$ cat config.mk
export PLATFORM = ihp-sg13g2
export DESIGN_NAME = multi_byte_add_seq_flat
export DESIGN_NICKNAME = d
export VERILOG_FILES = /design/src/rtl/multi_byte_add_seq_pkg.sv /design/src/rtl/multi_byte_add_seq_if.sv /design/src/rtl/multi_byte_add_seq_byte_add_cin.sv /design/src/rtl/multi_byte_add_seq.sv /design/src/flat_wrapper.sv
export SDC_FILE = /design/constraint.sdc
export NUM_CORES = 1
export LEC_CHECK = 0
export ABC_AREA = 1
export BUFFER_PORTS_ARGS = -buffer_cell sg13g2_buf_4
export CAP_MARGIN = 20
export CORE_ASPECT_RATIO = 0.6
export CORE_MARGIN = 20
export CORE_UTILIZATION = 45
export CTS_CLUSTER_SIZE = 6
export DETAILED_ROUTE_END_ITERATION = 6
export PLACE_DENSITY_LB_ADDON = 0.12
export SYNTH_ARGS = -nofsm -noshare
export SYNTH_HDL_FRONTEND = slang
export SYNTH_HIERARCHICAL = 1
export SYNTH_SLANG_ARGS = --single-unit
$ cat constraint.sdc
create_clock -name clk -period 2.7 [get_ports clk]
set_input_delay 0.27 -clock clk [delete_from_list [all_inputs] [get_ports clk]]
set_output_delay 0.27 -clock clk [all_outputs]
set_load 0.01 [all_outputs]
$ cat src/rtl/multi_byte_add_seq_pkg.sv
// Shared constants for the byte-serial multi-precision add/subtract sequencer.
// Holds the FSM state encoding, the operand-width default and its legal range.
package multi_byte_add_seq_pkg;

    localparam int NBYTES_DEFAULT = 4;
    localparam int NBYTES_MIN     = 1;
    localparam int NBYTES_MAX     = 8;

    typedef enum logic [1:0] {
        ST_IDLE = 2'd0,
        ST_RUN  = 2'd1,
        ST_DONE = 2'd2
    } state_t;

    // The byte index is at least one bit wide, even when only one byte exists.
    function automatic int idxWidth(input int nBytes);
        return (nBytes > 1) ? $clog2(nBytes) : 1;
    endfunction

endpackage

$ cat src/rtl/multi_byte_add_seq_if.sv
// Start and result handshakes of the multi-byte add/subtract sequencer.
// master = requester/consumer side, slave = the sequencer.
interface multi_byte_add_seq_if
    import multi_byte_add_seq_pkg::*;
#(
    parameter int NBYTES = NBYTES_DEFAULT
) ();

    logic                  startValid;
    logic                  startReady;
    logic [8*NBYTES-1:0]   opA;
    logic [8*NBYTES-1:0]   opB;
    logic                  sub;
    logic                  resValid;
    logic                  resReady;
    logic [8*NBYTES-1:0]   result;
    logic                  cOut;
    logic                  overflow;
    logic                  zero;

    modport master (
        output startValid, opA, opB, sub, resReady,
        input  startReady, resValid, result, cOut, overflow, zero
    );

    modport slave (
        input  startValid, opA, opB, sub, resReady,
        output startReady, resValid, result, cOut, overflow, zero
    );

endinterface

$ cat src/rtl/multi_byte_add_seq_byte_add_cin.sv
// 8-bit ripple adder with carry-in; also exposes the carry into bit 7 so the
// caller can form signed overflow on the most significant byte.
module byte_add_cin (
    input  logic [7:0] a,
    input  logic [7:0] b,
    input  logic       cin,
    output logic [7:0] sum,
    output logic       cOut,
    output logic       c7
);

    logic [7:0] lowSum;
    logic [1:0] highSum;

    always_comb begin
        lowSum  = {1'b0, a[6:0]} + {1'b0, b[6:0]} + {7'd0, cin};
        c7      = lowSum[7];
        highSum = {1'b0, a[7]} + {1'b0, b[7]} + {1'b0, c7};
        sum     = {highSum[0], lowSum[6:0]};
        cOut    = highSum[1];
    end

endmodule

$ cat src/rtl/multi_byte_add_seq.sv
// Byte-serial multi-precision add/subtract: one 8-bit add-with-carry per cycle,
// LSB byte first, presenting the wide result and flags via a result handshake.
module multi_byte_add_seq
    import multi_byte_add_seq_pkg::*;
#(
    parameter int NBYTES = NBYTES_DEFAULT
) (
    input  logic                 clk,
    input  logic                 rst_n,
    multi_byte_add_seq_if.slave  bus
);

    localparam int IW = idxWidth(NBYTES);
    localparam logic [IW-1:0] LAST_IDX = IW'(NBYTES - 1);

    state_t state, stateNext;

    logic [NBYTES-1:0][7:0] regA;
    logic [NBYTES-1:0][7:0] regB;
    logic [NBYTES-1:0][7:0] resultReg;
    logic [IW-1:0]          idx;
    logic                   carry;
    logic                   ovf;

    logic                   accept;
    logic                   lastByte;
    logic [7:0]             sumByte;
    logic                   carryByte;
    logic                   c7Byte;

    byte_add_cin u_adder (
        .a    (regA[idx]),
        .b    (regB[idx]),
        .cin  (carry),
        .sum  (sumByte),
        .cOut (carryByte),
        .c7   (c7Byte)
    );

    always_ff @(posedge clk) begin
        if (!rst_n) state <= ST_IDLE;
        else        state <= stateNext;
    end

    always_comb begin
        stateNext      = state;
        bus.startReady = 1'b0;
        bus.resValid   = 1'b0;
        case (state)
            ST_IDLE: begin
                bus.startReady = 1'b1;
                if (bus.startValid) stateNext = ST_RUN;
            end
            ST_RUN: begin
                if (lastByte) stateNext = ST_DONE;
            end
            ST_DONE: begin
                bus.resValid = 1'b1;
                if (bus.resReady) stateNext = ST_IDLE;
            end
            default: stateNext = ST_IDLE;
        endcase
    end

    assign accept   = bus.startValid && (state == ST_IDLE);
    assign lastByte = (idx == LAST_IDX);

    // Operand registers are pure data: loaded on accept, never reset.
    always_ff @(posedge clk) begin
        if (accept) begin
            regA <= bus.opA;
            regB <= bus.sub ? ~bus.opB : bus.opB;
        end
    end

    // Subtract is A + ~B + 1, so the carry seed is the sub flag itself.
    always_ff @(posedge clk) begin
        if (!rst_n) begin
            idx       <= '0;
            carry     <= 1'b0;
            ovf       <= 1'b0;
            resultReg <= '0;
        end else if (accept) begin
            idx   <= '0;
            carry <= bus.sub;
        end else if (state == ST_RUN) begin
            resultReg[idx] <= sumByte;
            carry          <= carryByte;
            if (lastByte) ovf <= c7Byte ^ carryByte;
            else          idx <= idx + 1'b1;
        end
    end

    assign bus.result   = resultReg;
    assign bus.cOut     = carry;
    assign bus.overflow = ovf;
    assign bus.zero     = (resultReg == '0);

endmodule
$ cat src/flat_wrapper.sv
// flat-port wrapper written by rule: the top's interface ports become plain ports
module multi_byte_add_seq_flat import multi_byte_add_seq_pkg::*;
#(
    parameter int NBYTES = NBYTES_DEFAULT
)
  (clk, rst_n, bus_startValid, bus_opA, bus_opB, bus_sub, bus_resReady, bus_startReady, bus_resValid, bus_result, bus_cOut, bus_overflow, bus_zero);
  multi_byte_add_seq_if #(.NBYTES(NBYTES)) bus_i ();
  input  logic clk;
  input  logic rst_n;
  input wire logic [$bits(bus_i.startValid)-1:0] bus_startValid;
  input wire logic [$bits(bus_i.opA)-1:0] bus_opA;
  input wire logic [$bits(bus_i.opB)-1:0] bus_opB;
  input wire logic [$bits(bus_i.sub)-1:0] bus_sub;
  input wire logic [$bits(bus_i.resReady)-1:0] bus_resReady;
  output wire logic [$bits(bus_i.startReady)-1:0] bus_startReady;
  output wire logic [$bits(bus_i.resValid)-1:0] bus_resValid;
  output wire logic [$bits(bus_i.result)-1:0] bus_result;
  output wire logic [$bits(bus_i.cOut)-1:0] bus_cOut;
  output wire logic [$bits(bus_i.overflow)-1:0] bus_overflow;
  output wire logic [$bits(bus_i.zero)-1:0] bus_zero;
  assign bus_i.startValid = bus_startValid;
  assign bus_i.opA = bus_opA;
  assign bus_i.opB = bus_opB;
  assign bus_i.sub = bus_sub;
  assign bus_i.resReady = bus_resReady;
  assign bus_startReady = bus_i.startReady;
  assign bus_resValid = bus_i.resValid;
  assign bus_result = bus_i.result;
  assign bus_cOut = bus_i.cOut;
  assign bus_overflow = bus_i.overflow;
  assign bus_zero = bus_i.zero;
  multi_byte_add_seq #(.NBYTES(NBYTES)) u_core (.clk(clk), .rst_n(rst_n), .bus(bus_i));
endmodule
==> results of run 1 <==
layer usage:
| metal | GRT usage (%) | vias to the layer above |
|---|---|---|
| Metal5 | 0 | - |
| Metal3 | 14.0 | 71 |
| Metal2 | 18.8 | 1938 |
| Metal4 | 0 | 2 |
| Metal1 | - | 2396 |
flip-flops by register name, summed over array words and instances, names as in the netlist:
register,cells
u_core/bus.cOut,1
u_core/regB,32
u_core/regA,32
u_core/bus.overflow,1
u_core/state,2
u_core/idx,2
u_core/bus.result,32
critical path, cell delays in order, from the launching register on:
cell and delay [ps]:
dfrbpq_1 290, nor2_2 130, buf_1 170, nand2_1 60, nand4_1 160, xor2_1 170, nand2_1 80, nand2_2 70
nand2_2 40, nand2_2 60, nand2_2 40, nand2_2 60, nand2_2 40, nand2_2 70, nand2_2 40, nand2_2 60
nand2_2 50, nand2_2 80, nand2_2 50, inv_1 40, a21oi_2 70, inv_2 40, nor2b_1 70, nor3_1 110
nor2_1 50
area by class of cell:
type | count | area, um^2 | share of cell area (%)
clock inverter | 10 | 54.4 | 0.437
timing repair buffer | 146 | 1820 | 14.6
tie | 102 | 740 | 5.94
clock buffer | 17 | 749 | 6.02
multi-input combinational | 424 | 3820 | 30.7
sequential | 102 | 5000 | 40.1
inverter | 45 | 269 | 2.16
through the flow:
step	total power [W]	hold WS (ps)	util, %	worst slack (ps)
final	0.00428	143	60.7	465
after global routing	0.00444	117	60.7	275
after CTS	0.00431	118	60.7	478
after detailed placement	0.00295	285	56.8	482
after global placement	0.00294	282	56.8	644
after floorplan	0.00270	267	-	838
synthesized netlist by cell type (all sizes together):
master	n	area [um^2]
nand4	4	43.5
dfrbpq	102	5000
a22oi	24	260
o21ai	66	599
xor2	13	189
nor2b	3	27.2
nand2b	1	9.07
nand3	4	36.3
nand2	199	1510
inv	45	269
buf	30	390
a21oi	36	332
xnor2	33	479
tiehi	1	7.26
nor2	37	305
nor3	4	36.3
power by group through the flow:
stage | logic (W) | registers (W) | clock network (W)
5_1_grt | 0.000667 | 0.00235 | 0.00142
2_1_floorplan | 0.000381 | 0.00232 | 0
3_5_place_dp | 0.000596 | 0.00236 | 0
3_3_place_gp | 0.000582 | 0.00236 | 0
4_1_cts | 0.000599 | 0.00234 | 0.00137
6_report | 0.000597 | 0.00234 | 0.00135
final timing paths:
| path | end | depth (start not counted) |
|---|---|---|
| hold reg to reg | u_core/regB[6]$_DFFE_PP_ | 2 |
| setup reg to reg | u_core/bus.cOut$_SDFFE_PN0P_ | 24 |
| hold / removal | u_core/regA[4]$_DFFE_PP_ | 3 |
| setup / recovery | u_core/bus.cOut$_SDFFE_PN0P_ | 24 |
cell families after synthesis:
group | synth area share [%]
AO/OA/AOI/OAI | 12.6
XOR/XNOR | 7.04
buffers and inverters | 6.94
flip-flops | 52.7
other | 0.0765
AND/OR/NAND/NOR | 20.7
==> impl_metrics.py, run 1 <==
metrics = {
    "critical_path": {
        "start_kind": "register",
        "worstPathArrival_ps": 2410,
        "crit_fanout": 8,
        "reg2reg_from": "u_core/idx[0]$_SDFFE_PP0P_",
        "cp.required_ps": 2880,
        "end_kind": "register",
        "rrSetupSlack_ps": 470,
        "worstSetupStartpoint": "u_core/idx[0]$_SDFFE_PP0P_",
        "crit_type": "reg2reg",
    },
    "placed_design": {
        "hpwlAfterDp_mm": 17.2,
        "gp_congestion": 0.501,
        "placed_cells": 819,
        "place_area_um2": 11700,
        "portBuffers": 105,
    },
    "finish": {
        "layout-drive-gt1-share_pct": 18.6,
        "area_growth_pct": 31.3,
        "layoutNonFillerInstCount": 846,
        "fin_nets": 907,
        "diodes": 0,
        "mostFrequentLayoutCells": "nand2_1 (182), buf_4 (105), dfrbpq_1 (102), tiehi (102), o21ai_1 (66)",
        "fin_area_um2": 12500,
        "final_common_cell": "nand2_1",
        "fillCellCount": 1099,
    },
    "global_route": {
        "track_usage_pct": 8.08,
        "grt_remaining_overflow": 0,
        "grt_pass1_wl_mm": 32.3,
        "grt_max_degree": 17,
        "grt_pass1_vias": 4775,
        "antenna_found_initial": 0,
    },
    "hold_path": {
        "hp-class": "in2reg",
        "min_from": "bus_opA[4]",
    },
    "synth": {
        "ys_seq_area_share_pct": 52.7,
        "syn_avg_cell_area_um2": 15.8,
        "syn_inst": 602,
        "synth_area_um2": 9490,
        "ys_types": 24,
        "yosys_warnings": 5,
        "ys_ff_latch": 102,
    },
    "pwr": {
        "swShare_pct": 20.7,
        "power.density_nw_per_um2": 344,
        "vdd_drop_max_mv": 8.65,
        "intPower_w": 0.00340,
        "pwr-share-comb_pct": 13.9,
        "leakagePower_nw": 583,
        "clockPowerShare_pct": 31.5,
        "switchingPower_w": 0.000888,
        "seqPwrFrac_pct": 54.6,
    },
    "run_status": {
        "violations": "fanout limit",
        "status": "finished, violations left",
    },
    "detailed_routing": {
        "totalWireLength_mm": 20.5,
        "wl_metal4_um": 362,
        "dr_wl_metal3_mm": 9.87,
        "vias": 4407,
        "wl_per_cell_um": 24.3,
        "wl_metal2_mm": 10.3,
        "drt_iter0_drc": 221,
        "dr.pass1.iters": 4,
        "viasPerCell": 5.21,
        "dr.max_layer_used": "Metal5",
        "final_antenna_net_count": 0,
        "post-route-drc-count": 0,
    },
    "cts": {
        "clock_latency_ps": 300,
        "clockRootBuffer": "buf_8",
        "tritoncts": "done",
        "cts_resized": 0,
        "cts_buffer_depth": 2,
        "cts_setup_buffers": 0,
        "cts_sinks": 102,
        "cts_buffers": 17,
        "cts.clk_slew.worst_paths_ps": 30,
        "holdBufCountCts": 0,
        "htreeDepth": 4,
    },
    "timing": {
        "hold_viol": 0,
        "max-slew-margin-rel_pct": 86.2,
        "max_freq_mhz": 447,
        "post-route-min-period_ps": 2230,
        "tns_ps": 0,
        "worstMarginPinSlew_ps": 346,
        "rsz0062_at_grt": "no",
        "finClkSkew_ps": 5.59,
        "min_period_over_period_pct": 82.8,
        "setup_viol": 0,
        "fanout_violations": 1,
        "drv_slew": 0,
    },
    "die": {
        "rows": 29,
        "die_h_um": 152,
        "die_area_um2": 34700,
        "fp.dieW_um": 227,
        "start_util_pct": 46.2,
        "core_um2": 20500,
        "io_pins": 106,
        "nWellTaps": 0,
    },
    "flow_run": {
        "drv_cap": 0,
    },
}
No activity file was read; power rests on OpenSTA's default activity.
==> inputs of run 2 (changes only) <==
==> constraint.sdc (replaced) <==
create_clock -name clk -period 2.2 [get_ports clk]
set_input_delay 0.22 -clock clk [delete_from_list [all_inputs] [get_ports clk]]
set_output_delay 0.22 -clock clk [all_outputs]
set_load 0.01 [all_outputs]
==> run 2 against run 1 <==
Clock power up 23%; critical path type unchanged; count of clock-buffer cells in the layout did not move; the flow still finishes with violations (fanout limit); combinational power up 24%; cell count up 1.2%; wire length fell by 1.2%.
==> impl_metrics.py, run 2 (synthesized netlist as in run 1, its figures left out) <==
metrics = {
    "die": {
        "nWellTaps": 0,
        "fp.dieW_um": 227,
        "die_area_um2": 34700,
        "core_um2": 20500,
        "io_pins": 106,
        "rows": 29,
        "die_h_um": 152,
        "start_util_pct": 46.2,
    },
    "cts": {
        "clock_latency_ps": 300,
        "cts_sinks": 102,
        "cts.clk_slew.worst_paths_ps": 30,
        "tritoncts": "done",
        "holdBufCountCts": 0,
        "clockRootBuffer": "buf_8",
        "cts_buffers": 17,
        "htreeDepth": 4,
        "cts_buffer_depth": 2,
    },
    "critical_path": {
        "crit_type": "reg2reg",
        "reg2reg_from": "u_core/idx[0]$_SDFFE_PP0P_",
        "critPathMaxStageDelay_ps": 240,
        "crit_fanout": 8,
        "worstPathArrival_ps": 2210,
        "timing.rr.end": "u_core/bus.overflow$_SDFFE_PN0P_",
        "rrSetupSlack_ps": 150,
        "crit_top_cell": "nand2_2",
        "slowest_stage": "dfrbpq_2",
        "r2r_cells": 26,
        "end_kind": "register",
        "cp.required_ps": 2360,
        "start_kind": "register",
    },
    "timing": {
        "hold_viol": 0,
        "min_period_over_period_pct": 93.1,
        "drv_slew": 0,
        "max-slew-margin-rel_pct": 85.4,
        "setup_viol": 0,
        "tns_ps": 0,
        "max_freq_mhz": 488,
        "finClkSkew_ps": 3.87,
        "rsz0062_at_grt": "no",
        "fanout_violations": 1,
        "post-route-min-period_ps": 2050,
        "worstMarginPinSlew_ps": 366,
    },
    "hold_path": {
        "min_to": "u_core/bus.cOut$_SDFFE_PN0P_",
        "min_path_cells": 3,
        "hp-class": "in2reg",
        "min_from": "rst_n",
    },
    "detailed_routing": {
        "totalWireLength_mm": 20.3,
        "post-route-drc-count": 0,
        "viasPerCell": 5.15,
        "dr.max_layer_used": "Metal4",
        "dr.pass1.iters": 4,
        "dr_wl_metal3_mm": 10.2,
        "wl_metal2_mm": 9.92,
        "final_antenna_net_count": 0,
        "vias": 4410,
        "drt_iter0_drc": 188,
        "wl_per_cell_um": 23.7,
        "wl_metal4_um": 206,
    },
    "pwr": {
        "swShare_pct": 20.9,
        "intPower_w": 0.00417,
        "clockPowerShare_pct": 31.5,
        "switchingPower_w": 0.00110,
        "vdd_drop_max_mv": 30.8,
        "pwr-share-comb_pct": 14.1,
        "leakagePower_nw": 578,
        "power.density_nw_per_um2": 419,
        "seqPwrFrac_pct": 54.4,
    },
    "finish": {
        "area_growth_pct": 32.6,
        "fin_area_um2": 12600,
        "layout-drive-gt1-share_pct": 19.3,
        "diodes": 0,
        "mostFrequentLayoutCells": "nand2_1 (182), buf_4 (106), tiehi (102), dfrbpq_1 (100), o21ai_1 (66)",
        "final_common_cell": "nand2_1",
        "fin_nets": 917,
    },
    "global_route": {
        "grt_pass1_wl_mm": 32.2,
        "grt_remaining_overflow": 0,
        "track_usage_pct": 8.08,
        "grt_pass1_vias": 4873,
        "antenna_found_initial": 0,
        "grt_max_degree": 17,
    },
    "flow_run": {
        "drv_cap": 0,
    },
    "run_status": {
        "violations": "fanout limit",
        "status": "finished, violations left",
    },
    "placed_design": {
        "place_area_um2": 11700,
        "gp_congestion": 0.503,
        "hpwlAfterDp_mm": 16.8,
        "portBuffers": 105,
    },
}
==> run 2: changes by cell type in the layout (fill, tap and decap cells not counted), moves of 2 or more <==
cell / before / now
buf_1: 41 / 45
dfrbpq_2: 0 / 2
buf_2: 0 / 3
dfrbpq_1: 102 / 100
buf_8: 1 / 3
==> run 2: metrics by stage <==
step	setup slack (ps)	utilization (%)	hold WS (ps)	std cells	total power [W]
final	152	61.3	85.5	856	0.00528
after global routing	0.292	61.3	71.4	856	0.00547
after CTS	45.9	61.0	74.0	852	0.00530
after detailed placement	58.8	57.1	283	825	0.00363
after global placement	208	57.1	283	825	0.00362
after floorplan	338	-	267	703	0.00332
==> run 2: worst max-delay path, delay by kind of cell, from the launching register on <==
kind	cells	cell delay (ps)
AND/OR/NAND/NOR	18	1110
buffers and inverters	4	250
AO/OA/AOI/OAI	3	220
flip-flops	1	240
XOR/XNOR	1	90
==> run 2: per-layer routing <==
metal   vias to the layer above  track usage (%)
Metal3                       44             14.7
Metal2                     1958             17.9
Metal5                        -                0
Metal1                     2408                -
Metal4                        0           0.0253
==> run 2: worst max path at each step <==
stage                                     from                                to  depth (start not counted)
finish              u_core/idx[0]$_SDFFE_PP0P_  u_core/bus.overflow$_SDFFE_PN0P_                         26
detailed placement  u_core/idx[0]$_SDFFE_PP0P_  u_core/bus.overflow$_SDFFE_PN0P_                         26
CTS                 u_core/idx[0]$_SDFFE_PP0P_  u_core/bus.overflow$_SDFFE_PN0P_                         26
global route        u_core/idx[0]$_SDFFE_PP0P_  u_core/bus.overflow$_SDFFE_PN0P_                         26
global placement    u_core/idx[0]$_SDFFE_PP0P_      u_core/bus.cOut$_SDFFE_PN0P_                         25
floorplan           u_core/idx[0]$_SDFFE_PP0P_  u_core/bus.overflow$_SDFFE_PN0P_                         27
==> run 2: power groups by stage <==
stage | clock network, W | registers [W] | logic [W]
2_1_floorplan | 0 | 0.00285 | 0.000468
3_3_place_gp | 0 | 0.00290 | 0.000721
3_5_place_dp | 0 | 0.00289 | 0.000736
4_1_cts | 0.00169 | 0.00287 | 0.000741
5_1_grt | 0.00175 | 0.00289 | 0.000827
6_report | 0.00166 | 0.00287 | 0.000742
==> run 2: layout make-up <==
type	instances	area [um^2]
clock buffers	17	749
inverters	45	272
flip-flops and latches	102	5000
tie cells	102	740
multi-input cells	424	3820
fillers	1089	7940
repair buffers	156	1940
clock inverters	10	54.4
==> run 2: what timing repair did <==
action                                  4_1_cts  5_1_grt
endpoints found under the setup margin        0       10
setup buffers                                 0        4
gates resized for setup                       0        3
endpoints found under the hold margin         0        0
==> inputs of run 3 (changes only) <==
==> constraint.sdc (replaced) <==
create_clock -name clk -period 2.2 [get_ports clk]
set_input_delay 0.11 -clock clk [delete_from_list [all_inputs] [get_ports clk]]
set_output_delay 0.11 -clock clk [all_outputs]
set_load 0.01 [all_outputs]
==> run 3 against run 2 <==
The run still ends with fanout limit unresolved; register-to-register slack about the same; via count increased by 4.7%; clock power barely moved; non-clock buffer count is 30 higher.
==> impl_metrics.py, run 3 (synthesized netlist as in run 1, its figures left out) <==
metrics = {
    "detailed_routing": {
        "vias": 4617,
        "dr.pass1.iters": 4,
        "viasPerCell": 5.21,
        "wl_per_cell_um": 23.4,
        "final_antenna_net_count": 0,
        "drt_iter0_drc": 144,
        "post-route-drc-count": 0,
        "totalWireLength_mm": 20.7,
    },
    "run_status": {
        "status": "finished, violations left",
        "violations": "fanout limit",
    },
    "finish": {
        "fillCellCount": 1072,
        "fin_area_um2": 13100,
        "area_growth_pct": 37.6,
        "mostFrequentLayoutCells": "nand2_1 (179), buf_4 (106), tiehi (102), dfrbpq_1 (100), o21ai_1 (66)",
        "fin_nets": 947,
        "layout-drive-gt1-share_pct": 18.8,
        "diodes": 0,
        "final_common_cell": "nand2_1",
    },
    "global_route": {
        "track_usage_pct": 8.18,
        "grt_use_metal2_pct": 18.3,
        "use_metal3_pct": 14.7,
        "grt_remaining_overflow": 0,
        "grt_pass1_wl_mm": 32.8,
        "top_usage_layer": "Metal2",
        "grt_max_degree": 17,
        "gr-usage-metal4_pct": 0,
        "antenna_found_initial": 0,
        "grt_pass1_vias": 4967,
    },
    "placed_design": {
        "place_area_um2": 11700,
        "portBuffers": 105,
        "hpwlAfterDp_mm": 16.9,
        "gp_congestion": 0.506,
    },
    "die": {
        "nWellTaps": 0,
        "start_util_pct": 46.2,
        "die_h_um": 152,
        "die_area_um2": 34700,
        "io_pins": 106,
        "fp.dieW_um": 227,
        "rows": 29,
        "core_um2": 20500,
    },
    "cts": {
        "tritoncts": "done",
        "clockRootBuffer": "buf_8",
        "cts_sinks": 102,
        "cts_buffers": 17,
        "clock_latency_ps": 300,
        "cts_buffer_depth": 2,
        "htreeDepth": 4,
        "cts.clk_slew.worst_paths_ps": 30,
    },
    "critical_path": {
        "reg2reg_from": "u_core/idx[0]$_SDFFE_PP0P_",
        "end_kind": "register",
        "crit_type": "reg2reg",
        "cp.required_ps": 2380,
        "start_kind": "register",
        "worstSetupStartpoint": "u_core/idx[0]$_SDFFE_PP0P_",
        "crit_fanout": 7,
        "worstPathArrival_ps": 2230,
    },
    "timing": {
        "worstMarginPinSlew_ps": 352,
        "tns_ps": 0,
        "drv_slew": 0,
        "finClkSkew_ps": 3.57,
        "hold_viol": 0,
        "min_period_over_period_pct": 93.2,
        "setup_viol": 0,
        "fanout_violations": 1,
        "worst_hold_slack_ps": 6.48,
        "max-slew-margin-rel_pct": 86.0,
        "max_freq_mhz": 488,
        "rsz0062_at_grt": "no",
        "post-route-min-period_ps": 2050,
    },
    "pwr": {
        "vdd_drop_max_mv": 9.62,
        "power.density_nw_per_um2": 407,
        "leakagePower_nw": 555,
    },
    "hold_path": {
        "min_from": "bus_opA[25]",
        "hp-class": "in2reg",
    },
    "flow_run": {
        "drv_cap": 0,
    },
}
## run 3: stage by stage
stage	utilization [%]	worst slack [ps]	power, W	instances
6_report	63.6	149	0.00531	886
5_1_grt	63.6	15.0	0.00550	886
2_1_floorplan	-	338	0.00332	703
3_3_place_gp	57.2	213	0.00362	826
3_5_place_dp	57.2	93.8	0.00363	826
4_1_cts	63.4	88.2	0.00533	882
## run 3: worst paths after layout
| check | to | slack, ps | depth (start not counted) |
|---|---|---|---|
| worst max register to register | u_core/bus.cOut$_SDFFE_PN0P_ | 150 | 24 |
| worst min-delay path | u_core/regA[25]$_DFFE_PP_ | 6 | 3 |
| worst min register to register | u_core/regA[14]$_DFFE_PP_ | 290 | 2 |
| worst max-delay path | u_core/bus.cOut$_SDFFE_PN0P_ | 150 | 24 |
## run 3: metal layers
layer   share of wire [%]  routed length [um]
Metal4               0.93                 193
Metal3                 50               10300
Metal5                  0                   0
Metal2                 49               10200
## run 3: power by group
part	switching, W	internal (W)
clock	0.000557	0.00110
sequential	0.000103	0.00277
combinational	0.000446	0.000332
## run 3: layout make-up
class | instances | area (um^2) | area share [%]
multi-input combinational | 424 | 3830 | 29.4
clock buffer | 17 | 749 | 5.74
inverter | 45 | 272 | 2.08
clock inverter | 10 | 54.4 | 0.417
tie | 102 | 740 | 5.67
timing repair buffer | 186 | 2400 | 18.4
sequential | 102 | 5000 | 38.3
## run 3: critical path, cell delays in order, from the launching register on
cell      delay, ps
dfrbpq_2        240
nor2_2           90
buf_1            80
nand2_1          30
nand4_1         200
xor2_1          170
nand2_1          80
nand2_2          70
nand2_2          40
nand2_2          60
nand2_2          40
nand2_2          60
nand2_2          40
nand2_2          60
nand2_2          40
nand2_2          70
nand2_2          50
nand2_2          80
nand2_2          50
inv_1            40
a21oi_2          60
inv_2            40
nor2b_1          70
nor3_1          120
nor2_1           50
## run 3: what timing repair did
action                                  4_1_cts  5_1_grt
resized for setup                             0        6
setup buffers                                 0        4
endpoints found under the setup margin        0       10
hold endpoints to repair                     31        0
hold buffers                                 29        0
